### config.mk
export PLATFORM = asap7
export DESIGN_NAME = mem_port_arbiter
export DESIGN_NICKNAME = d
export VERILOG_FILES = /design/src/rtl/mem_port_arbiter.sv
export SDC_FILE = /design/constraint.sdc
export NUM_CORES = 1
export LEC_CHECK = 0
export CAP_MARGIN = 10
export CELL_PAD_IN_SITES_DETAIL_PLACEMENT = 0
export CELL_PAD_IN_SITES_GLOBAL_PLACEMENT = 1
export CORE_MARGIN = 1
export CORE_UTILIZATION = 32
export CORNER = WC
export DETAILED_ROUTE_END_ITERATION = 6
export DONT_BUFFER_PORTS = 1
export PLACE_DENSITY_LB_ADDON = 0.1
export REMOVE_ABC_BUFFERS = 1
export SKIP_LAST_GASP = 1
export SLEW_MARGIN = 20
export SYNTH_ARGS = -nofsm -noshare
export SYNTH_HDL_FRONTEND = slang
export SYNTH_SLANG_ARGS = --single-unit
### constraint.sdc
# times in ps, capacitances in fF
create_clock -name clk -period 690 [get_ports clk]
set_clock_uncertainty 15 [all_clocks]
set_input_delay 69 -clock clk [delete_from_list [all_inputs] [get_ports clk]]
set_output_delay 69 -clock clk [all_outputs]
set_load 1 [all_outputs]
### src/rtl/mem_port_arbiter.sv
// Two-port (instruction/data) arbiter onto a single-outstanding memory port.
// Optional macro ARB_ALT_PRIORITY_EN: alternate grants on ties instead of data-first.
module mem_port_arbiter #(
    parameter int ADDR_W = 32,
    parameter int DATA_W = 32
) (
    input  logic                clk,
    input  logic                reset,
    input  logic                inst_read,
    input  logic [ADDR_W-1:0]   inst_addr,
    output logic                inst_resp,
    output logic [DATA_W-1:0]   inst_rdata,
    input  logic                data_read,
    input  logic                data_write,
    input  logic [DATA_W/8-1:0] data_mbe,
    input  logic [ADDR_W-1:0]   data_addr,
    input  logic [DATA_W-1:0]   data_wdata,
    output logic                data_resp,
    output logic [DATA_W-1:0]   data_rdata,
    output logic                mem_read,
    output logic                mem_write,
    output logic [ADDR_W-1:0]   mem_addr,
    output logic [DATA_W/8-1:0] mem_mbe,
    output logic [DATA_W-1:0]   mem_wdata,
    input  logic                mem_resp,
    input  logic [DATA_W-1:0]   mem_rdata
);

    typedef enum logic [1:0] {IDLE, INST, DATA, DONE} state_t;

    state_t r_state;
    logic   w_pend_data;
    logic   w_grant_data;

    assign w_pend_data = data_read | data_write;

`ifdef ARB_ALT_PRIORITY_EN
    // 1 = data port won the most recent grant; resets to "instruction".
    logic r_last_data;

    assign w_grant_data = w_pend_data & (~inst_read | ~r_last_data);

    always_ff @(posedge clk or posedge reset) begin
        if (reset)
            r_last_data <= 1'b0;
        else if (r_state == IDLE && (w_pend_data || inst_read))
            r_last_data <= w_grant_data;
    end
`else
    assign w_grant_data = w_pend_data;
`endif

    always_ff @(posedge clk or posedge reset) begin
        if (reset) begin
            r_state    <= IDLE;
            mem_read   <= 1'b0;
            mem_write  <= 1'b0;
            mem_addr   <= '0;
            mem_mbe    <= '0;
            mem_wdata  <= '0;
            inst_resp  <= 1'b0;
            data_resp  <= 1'b0;
            inst_rdata <= '0;
            data_rdata <= '0;
        end else begin
            inst_resp <= 1'b0;
            data_resp <= 1'b0;
            case (r_state)
                IDLE: begin
                    // Everything the memory sees is latched here, so the
                    // requester may change its inputs while in flight.
                    if (w_grant_data) begin
                        r_state   <= DATA;
                        mem_addr  <= data_addr;
                        mem_mbe   <= data_mbe;
                        mem_wdata <= data_wdata;
                        mem_write <= data_write;
                        mem_read  <= ~data_write;
                    end else if (inst_read) begin
                        r_state   <= INST;
                        mem_addr  <= inst_addr;
                        mem_mbe   <= '1;
                        mem_wdata <= '0;
                        mem_write <= 1'b0;
                        mem_read  <= 1'b1;
                    end
                end
                INST, DATA: begin
                    if (mem_resp) begin
                        r_state   <= DONE;
                        mem_read  <= 1'b0;
                        mem_write <= 1'b0;
                        if (r_state == INST) begin
                            inst_rdata <= mem_rdata;
                            inst_resp  <= 1'b1;
                        end else begin
                            data_rdata <= mem_rdata;
                            data_resp  <= 1'b1;
                        end
                    end
                end
                DONE:    r_state <= IDLE;
                default: r_state <= IDLE;
            endcase
        end
    end

endmodule
==> results of run 1 <==
==> layout make-up <==
cell class | count | share of cell area [%]
clock buffers | 23 | 3.51
flip-flops and latches | 138 | 41.2
tie cells | 138 | 4.75
well taps | 128 | 2.94
repair buffers | 292 | 17.4
multi-input cells | 311 | 24.3
inverters | 144 | 5.02
clock inverters | 9 | 0.873
==> worst paths after layout <==
path / to / depth (start not counted) / start
min: mem_mbe[0] / 5 / data_mbe[0]
min in group asynchronous: inst_rdata[17] / 4 / reset
min reg2reg: data_rdata[17] / 2 / data_rdata[17]
max: mem_wdata[14] / 5 / r_state[1]
max in group asynchronous: mem_addr[18] / 4 / reset
max reg2reg: mem_wdata[14] / 5 / r_state[1]
==> where the power goes <==
group	total (mW)	internal [mW]	switching, mW
Combinational	0.388	0.193	0.194
Clock	0.191	0.111	0.0796
Sequential	0.357	0.326	0.0312
Total	0.936	0.629	0.305
==> layer usage <==
layer  vias to the layer above  wire length, um  GRT usage, %
M7                           -                0             0
M6                           0                0             0
M5                           0              130          2.98
M4                         146              291          4.40
M3                         545             1200          15.4
M2                        4113              953          16.7
M1                        2808                -             -
==> synth_stat cells <==
master | number | area, sq um
NOR2x1_ASAP7_75t_R | 2 | 0.175
NAND2x2_ASAP7_75t_R | 1 | 0.146
OR2x2_ASAP7_75t_R | 1 | 0.0875
AOI21x1_ASAP7_75t_R | 2 | 0.233
BUFx4f_ASAP7_75t_R | 1 | 0.117
AND2x2_ASAP7_75t_R | 2 | 0.175
AOI22x1_ASAP7_75t_R | 4 | 0.583
TIEHIx1_ASAP7_75t_R | 1 | 0.0437
OR3x2_ASAP7_75t_R | 1 | 0.102
BUFx3_ASAP7_75t_R | 38 | 3.32
AO32x1_ASAP7_75t_R | 32 | 3.73
BUFx6f_ASAP7_75t_R | 4 | 0.583
XOR2x2_ASAP7_75t_R | 1 | 0.160
OR4x1_ASAP7_75t_R | 32 | 3.27
INVx1_ASAP7_75t_R | 144 | 6.30
NAND2x1_ASAP7_75t_R | 2 | 0.175
BUFx2_ASAP7_75t_R | 44 | 3.21
AO21x1_ASAP7_75t_R | 37 | 3.24
OR3x1_ASAP7_75t_R | 64 | 5.60
OA21x2_ASAP7_75t_R | 128 | 13.1
AND3x1_ASAP7_75t_R | 2 | 0.175
DFFASRHQNx1_ASAP7_75t_R | 138 | 52.3
==> flip-flops by register name, summed over array words and instances, names as in the netlist <==
register / cells
data_rdata: 32
inst_rdata: 32
mem_addr: 32
mem_wdata: 32
mem_mbe: 4
r_state: 2
data_resp: 1
inst_resp: 1
mem_read: 1
mem_write: 1
==> through the flow <==
stage               instance area [sq um]  setup TNS, ps  hold slack, ps
floorplan                            95.6          -7456            58.9
global placement                      100              0            60.0
detailed placement                    100              0            61.2
CTS                                   119              0           -32.2
global route                          127              0           -1.37
finish                                127              0            5.58
==> what timing repair did <==
item / in CTS / in global routing
setup buffers: 0 / 0
hold buffers: 181 / 97
endpoints found under the hold margin: 193 / 80
==> cells by family after synthesis <==
family / synth area share [%]
AO/OA/AOI/OAI: 21.5
XOR/XNOR: 0.166
buffers and inverters: 14.0
flip-flops: 54.0
other: 0.0452
AND/OR/NAND/NOR: 10.2
==> worst max-delay path, cell delays in order, from the launching register on <==
cell	delay (ps)
DFFASRHQNx1_ASAP7_75t_R	160
AND2x2_ASAP7_75t_R	71
NAND2x2_ASAP7_75t_R	19
BUFx5_ASAP7_75t_R	93
AO32x1_ASAP7_75t_R	71
BUFx2_ASAP7_75t_R	31
==> impl_summary.log, run 1 <==
[metrics] critical path arrival: about 580 ps
[metrics] Worst Path Class, Setup: register to register
[metrics] number of clock sinks: between 100 and 150
[metrics] via count of the first global-routing pass: around 7000
[metrics] final setup violation count: 0
[metrics] Final Util: 42.4%
[metrics] Initial Utilization: between 30% and 40%
[metrics] Max transition margin: between 30% and 40%
[metrics] Max Fanout on Critical Path: 70
[metrics] Yosys reg bits: approximately 140
[metrics] leading cell types in the layout, fill and taps excluded: BUFx2_ASAP7_75t_R, INVx1_ASAP7_75t_R, DFFASRHQNx1_ASAP7_75t_R, TIEHIx1_ASAP7_75t_R, OA21x2_ASAP7_75t_R
[metrics] HP Class: input port to register
[metrics] CORE AREA: between 200 and 300 sq um
[metrics] yosys synthesis warning count: 1
[metrics] detailed-route wire length: 2.57 mm
[metrics] total number of nets in the final design: 1180
[metrics] total gr overflow: 0
[metrics] Cell Area, Synth: ~97 sq um
[metrics] largest net degree at the start of global routing: 71
[metrics] transition time at the pin with the least slew margin: about 200 ps
[metrics] Setup Slack @ Placement: 198 ps
[metrics] Die Y: roughly 19 um
[metrics] Power Density: ~7400 nW/um^2
[metrics] ant diodes: 0
[metrics] Vias: between 7000 and 8000
[metrics] Final Max Tran Viols: 0
[metrics] fill cell instance count of the final layout: approximately 1500
[metrics] Num CTS Buffers: 17
[metrics] post-layout power: approximately 0.94 mW
[metrics] count of unresolved DRC violations after routing: 0
[metrics] Placed Cells: just under 900
[metrics] wire length of the first global-routing pass: ~3.8 mm
[metrics] via/cell ratio: ~6.4
[metrics] Mapped Avg Cell Area: around 0.14 sq um
[metrics] final instance count without filler cells: around 1200
[metrics] Area growth syn-to-layout: 31.2%
[metrics] DR WL/cell: between 2 and 2.5 um
[metrics] Setup WS post-layout: 181 ps
[metrics] most frequent standard cell in the layout excluding fill and tap cells: BUFx2_ASAP7_75t_R
[metrics] minimum period implied by the final worst setup slack: roughly 510 ps
[metrics] leakage: 1180 nW
[metrics] first-iteration detailed-routing DRC count: about 220
[metrics] antenna-violating nets left: 0
[metrics] footprint of the multi-input gates: just over 30 sq um
[metrics] CTS Root Cell: BUFx4_ASAP7_75t_R
[metrics] area of all sequential standard cells: roughly 52 sq um
[metrics] setup repair after global routing missed its margin: no
[metrics] die width: ~19 um
[metrics] maximum frequency from static timing analysis: 1970 MHz
[metrics] Hold Fails Final Rpt: 0
[metrics] number of library cell types mapped by synthesis: 22
[metrics] number of standard cells after synthesis: approximately 700
[metrics] run status: complete, no violations
[metrics] detailed placer's ending HPWL: 1.68 mm
[metrics] fraction of layout instances using a drive strength above 1: between 40 and 50%
[metrics] clock buffer depth: 2
[metrics] crit path launch type: register
[metrics] maximum resistive drop on vdd: ~1.7 mV
[metrics] Tot GR Track Use: approximately 8%
[metrics] final weighted congestion of routability-driven global placement: about 0.55
[metrics] clock tree from TritonCTS: done
[metrics] Die Footprint: around 380 sq um
[metrics] worst skew pair latency: about 120 ps
[metrics] Std-Cell Rows: 64
[metrics] Port-buffer cells: 0
[metrics] Boundary Pins: around 270
[metrics] htree depth: 4
[metrics] number of max-cap violations: 0
[metrics] crit share post-route: about 74%
[metrics] required time reported for the critical path endpoint: approximately 770 ps
[metrics] internal reg-to-reg setup slack: between 150 and 200 ps
[metrics] Worst setup EP type: register
[metrics] post-CTS clock slew at the launch and capture registers of the worst setup and hold paths: about 23 ps
[metrics] post-synthesis sequential area ratio: 54.0%
[metrics] Pre-Repair DR Iteration Count: 3
Note: power is estimated with default switching activity, not from simulation.
==> inputs of run 2 (changes only) <==
==> constraint.sdc (replaced) <==
# times in ps, capacitances in fF
create_clock -name clk -period 490 [get_ports clk]
set_clock_uncertainty 15 [all_clocks]
set_input_delay 49 -clock clk [delete_from_list [all_inputs] [get_ports clk]]
set_output_delay 49 -clock clk [all_outputs]
set_load 1 [all_outputs]
==> run 2 against run 1 <==
  * Clock power up 34%
  * Non-clock buffer count rose by 100
  * Die area is the same
  * Utilization increased by 2.2 points
  * Sequential cell count did not move
  * Final cell count grew 8.4%
  * Sequential share of layout area shrank 2.0 points
  * Critical endpoint is now mem_addr[5]
  * Largest cell class unchanged
  * Highest routed layer is now M6
==> impl_summary.log, run 2 (same netlist as run 1, synthesis figures left out) <==
[metrics] start of the worst register-to-register path: r_state[0]
[metrics] total gr overflow: 0
[metrics] Reg2Reg Depth: 5
[metrics] worst skew pair latency: ~120 ps
[metrics] Port-buffer cells: 0
[metrics] Vias: between 8000 and 9000
[metrics] via/cell ratio: 6.37
[metrics] Max Fanout on Critical Path: 23
[metrics] largest net degree at the start of global routing: 66
[metrics] Worst Path Class, Setup: register to register
[metrics] Boundary Pins: approximately 270
[metrics] Combinational Power Share: between 40% and 50%
[metrics] Hold Path Sink: inst_rdata[2]
[metrics] Max transition margin: 36.7%
[metrics] antenna-violating nets left: 0
[metrics] maximum frequency from static timing analysis: between 2000 and 2500 MHz
[metrics] CTS Root Cell: BUFx4_ASAP7_75t_R
[metrics] first-iteration detailed-routing DRC count: approximately 150
[metrics] leakage: between 1000 and 1500 nW
[metrics] Pre-Repair DR Iteration Count: 4
[metrics] critical path arrival: around 500 ps
[metrics] final hold slack: 4.85 ps
[metrics] crit share post-route: 87.8%
[metrics] detailed placer's ending HPWL: around 1.7 mm
[metrics] switching component of the power: 0.444 mW
[metrics] clock tree from TritonCTS: done
[metrics] leading cell types in the layout, fill and taps excluded: BUFx2_ASAP7_75t_R, INVx1_ASAP7_75t_R, DFFASRHQNx1_ASAP7_75t_R, TIEHIx1_ASAP7_75t_R, OA21x2_ASAP7_75t_R
[metrics] required time reported for the critical path endpoint: 563 ps
[metrics] die width: slightly below 20 um
[metrics] part of the total power dissipated in sequential elements: between 30 and 40%
[metrics] post-place instance area: between 100 and 150 sq um
[metrics] via count of the first global-routing pass: 6785
[metrics] detailed-route wire length: between 2 and 3 mm
[metrics] internal reg-to-reg setup slack: approximately 60 ps
[metrics] Setup WS post-layout: between 50 and 60 ps
[metrics] number of buffers and inverters on the critical path: 2
[metrics] maximum single-stage delay on the critical path: 113 ps
[metrics] number of cells traversed by the worst hold path: 4
[metrics] switching fraction of total power: 32.2%
[metrics] CORE AREA: between 200 and 300 sq um
[metrics] final weighted congestion of routability-driven global placement: between 0.5 and 0.6
[metrics] fill cell instance count of the final layout: around 1500
[metrics] clock buffer depth: 2
[metrics] minimum period implied by the final worst setup slack: roughly 430 ps
[metrics] number of clock sinks: around 140
[metrics] internal power: between 0.9 and 1 mW
[metrics] slowest cell on the critical path: DFFASRHQNx1_ASAP7_75t_R
[metrics] top cell family by delay on the critical path: simple AND/OR/NAND/NOR gates
[metrics] post-CTS clock slew at the launch and capture registers of the worst setup and hold paths: ~22 ps
[metrics] run status: complete, no violations
[metrics] number of max-cap violations: 0
[metrics] transition time at the pin with the least slew margin: roughly 200 ps
[metrics] Worst setup EP type: register
[metrics] Initial Utilization: between 30% and 40%
[metrics] crit-path cells: AND2x2 -> NAND2x2 -> BUFx3 -> OA21x2 -> BUFx2
[metrics] ant diodes: 0
[metrics] total number of nets in the final design: 1280
[metrics] maximum resistive drop on vdd: 2.83 mV
[metrics] crit path launch type: register
[metrics] Final Max Tran Viols: 0
[metrics] clock network fraction of total power: between 10% and 20%
[metrics] count of unresolved DRC violations after routing: 0
[metrics] Num CTS Buffers: 17
[metrics] fraction of layout instances using a drive strength above 1: 48.5%
[metrics] htree depth: 4
[metrics] Area growth syn-to-layout: 37.9%
[metrics] worst min-delay path startpoint: mem_rdata[2]
[metrics] HP Class: input port to register
[metrics] most frequent standard cell in the layout excluding fill and tap cells: BUFx2_ASAP7_75t_R
[metrics] final setup violation count: 0
[metrics] DR WL/cell: 2.06 um
[metrics] setup repair after global routing missed its margin: no
[metrics] Hold Fails Final Rpt: 0
[metrics] Std-Cell Rows: 64
[metrics] final design area excluding fillers: between 100 and 150 sq um
[metrics] Setup Slack @ Placement: between 80 and 90 ps
[metrics] Die Footprint: roughly 380 sq um
[metrics] Die Y: a little under 20 um
[metrics] wire length of the first global-routing pass: 3.74 mm
[metrics] worst reg2reg path endpoint: mem_addr[5]
[metrics] Power Density: between 10000 and 15000 nW/um^2
[metrics] Tot GR Track Use: between 7 and 8%
[metrics] worst setup path startpoint: r_state[0]
[run 2: per-stage QoR]
| step | total power [mW] | utilization [%] | setup TNS [ps] | cells |
|---|---|---|---|---|
| finish | 1.38 | 44.6 | 0 | 1282 |
| global route | 1.43 | 44.6 | 0 | 1282 |
| CTS | 1.33 | 39.9 | 0 | 1089 |
| detailed placement | 0.975 | 33.7 | 0 | 876 |
| global placement | 0.971 | 33.7 | 0 | 876 |
| floorplan | 0.890 | - | -54968 | 731 |
[run 2: final cells by class]
type                    instances  area [sq um]  area share [%]
flip-flops and latches        138          52.3            39.2
multi-input cells             311          30.9            23.1
repair buffers                392          29.1            21.8
inverters                     144          6.37            4.77
tie cells                     138          6.04            4.52
clock buffers                  23          4.37            3.28
well taps                     128          3.73            2.80
clock inverters                 8         0.714           0.535
[run 2: metal layers]
metal	GRT usage [%]	wire length, um	vias up
M7	0	0	-
M6	0	3	0
M5	3.03	125	2
M4	4.40	302	153
M3	15.3	1260	554
M2	16.5	942	4444
M1	-	-	3007
[run 2: power groups by stage]
stage	combinational [mW]	clock (mW)	sequential [mW]
final	0.625	0.256	0.497
after global routing	0.662	0.269	0.503
after CTS	0.575	0.261	0.497
after detailed placement	0.472	0	0.503
after global placement	0.468	0	0.503
after floorplan	0.375	0	0.515
[run 2: worst reg2reg max path, stage by stage (launching register included)]
cell,delay (ps)
DFFASRHQNx1_ASAP7_75t_R,113
AND2x2_ASAP7_75t_R,52
NAND2x2_ASAP7_75t_R,68
BUFx3_ASAP7_75t_R,74
OA21x2_ASAP7_75t_R,49
BUFx2_ASAP7_75t_R,25
[run 2: what timing repair did]
action,CTS,global route
endpoints found under the hold margin,172,103
setup buffers,0,0
hold buffers,182,193
[run 2: how the worst max path moves through the flow]
| stage | endpoint | slack (ps) | cells after the start |
|---|---|---|---|
| finish | mem_addr[5] | 60 | 5 |
| detailed placement | inst_rdata[9] | 86 | 4 |
| global route | mem_addr[5] | 48 | 5 |
| global placement | inst_rdata[7] | 90 | 4 |
| CTS | mem_addr[9] | 65 | 5 |
| floorplan | data_rdata[0] | -232 | 1 |
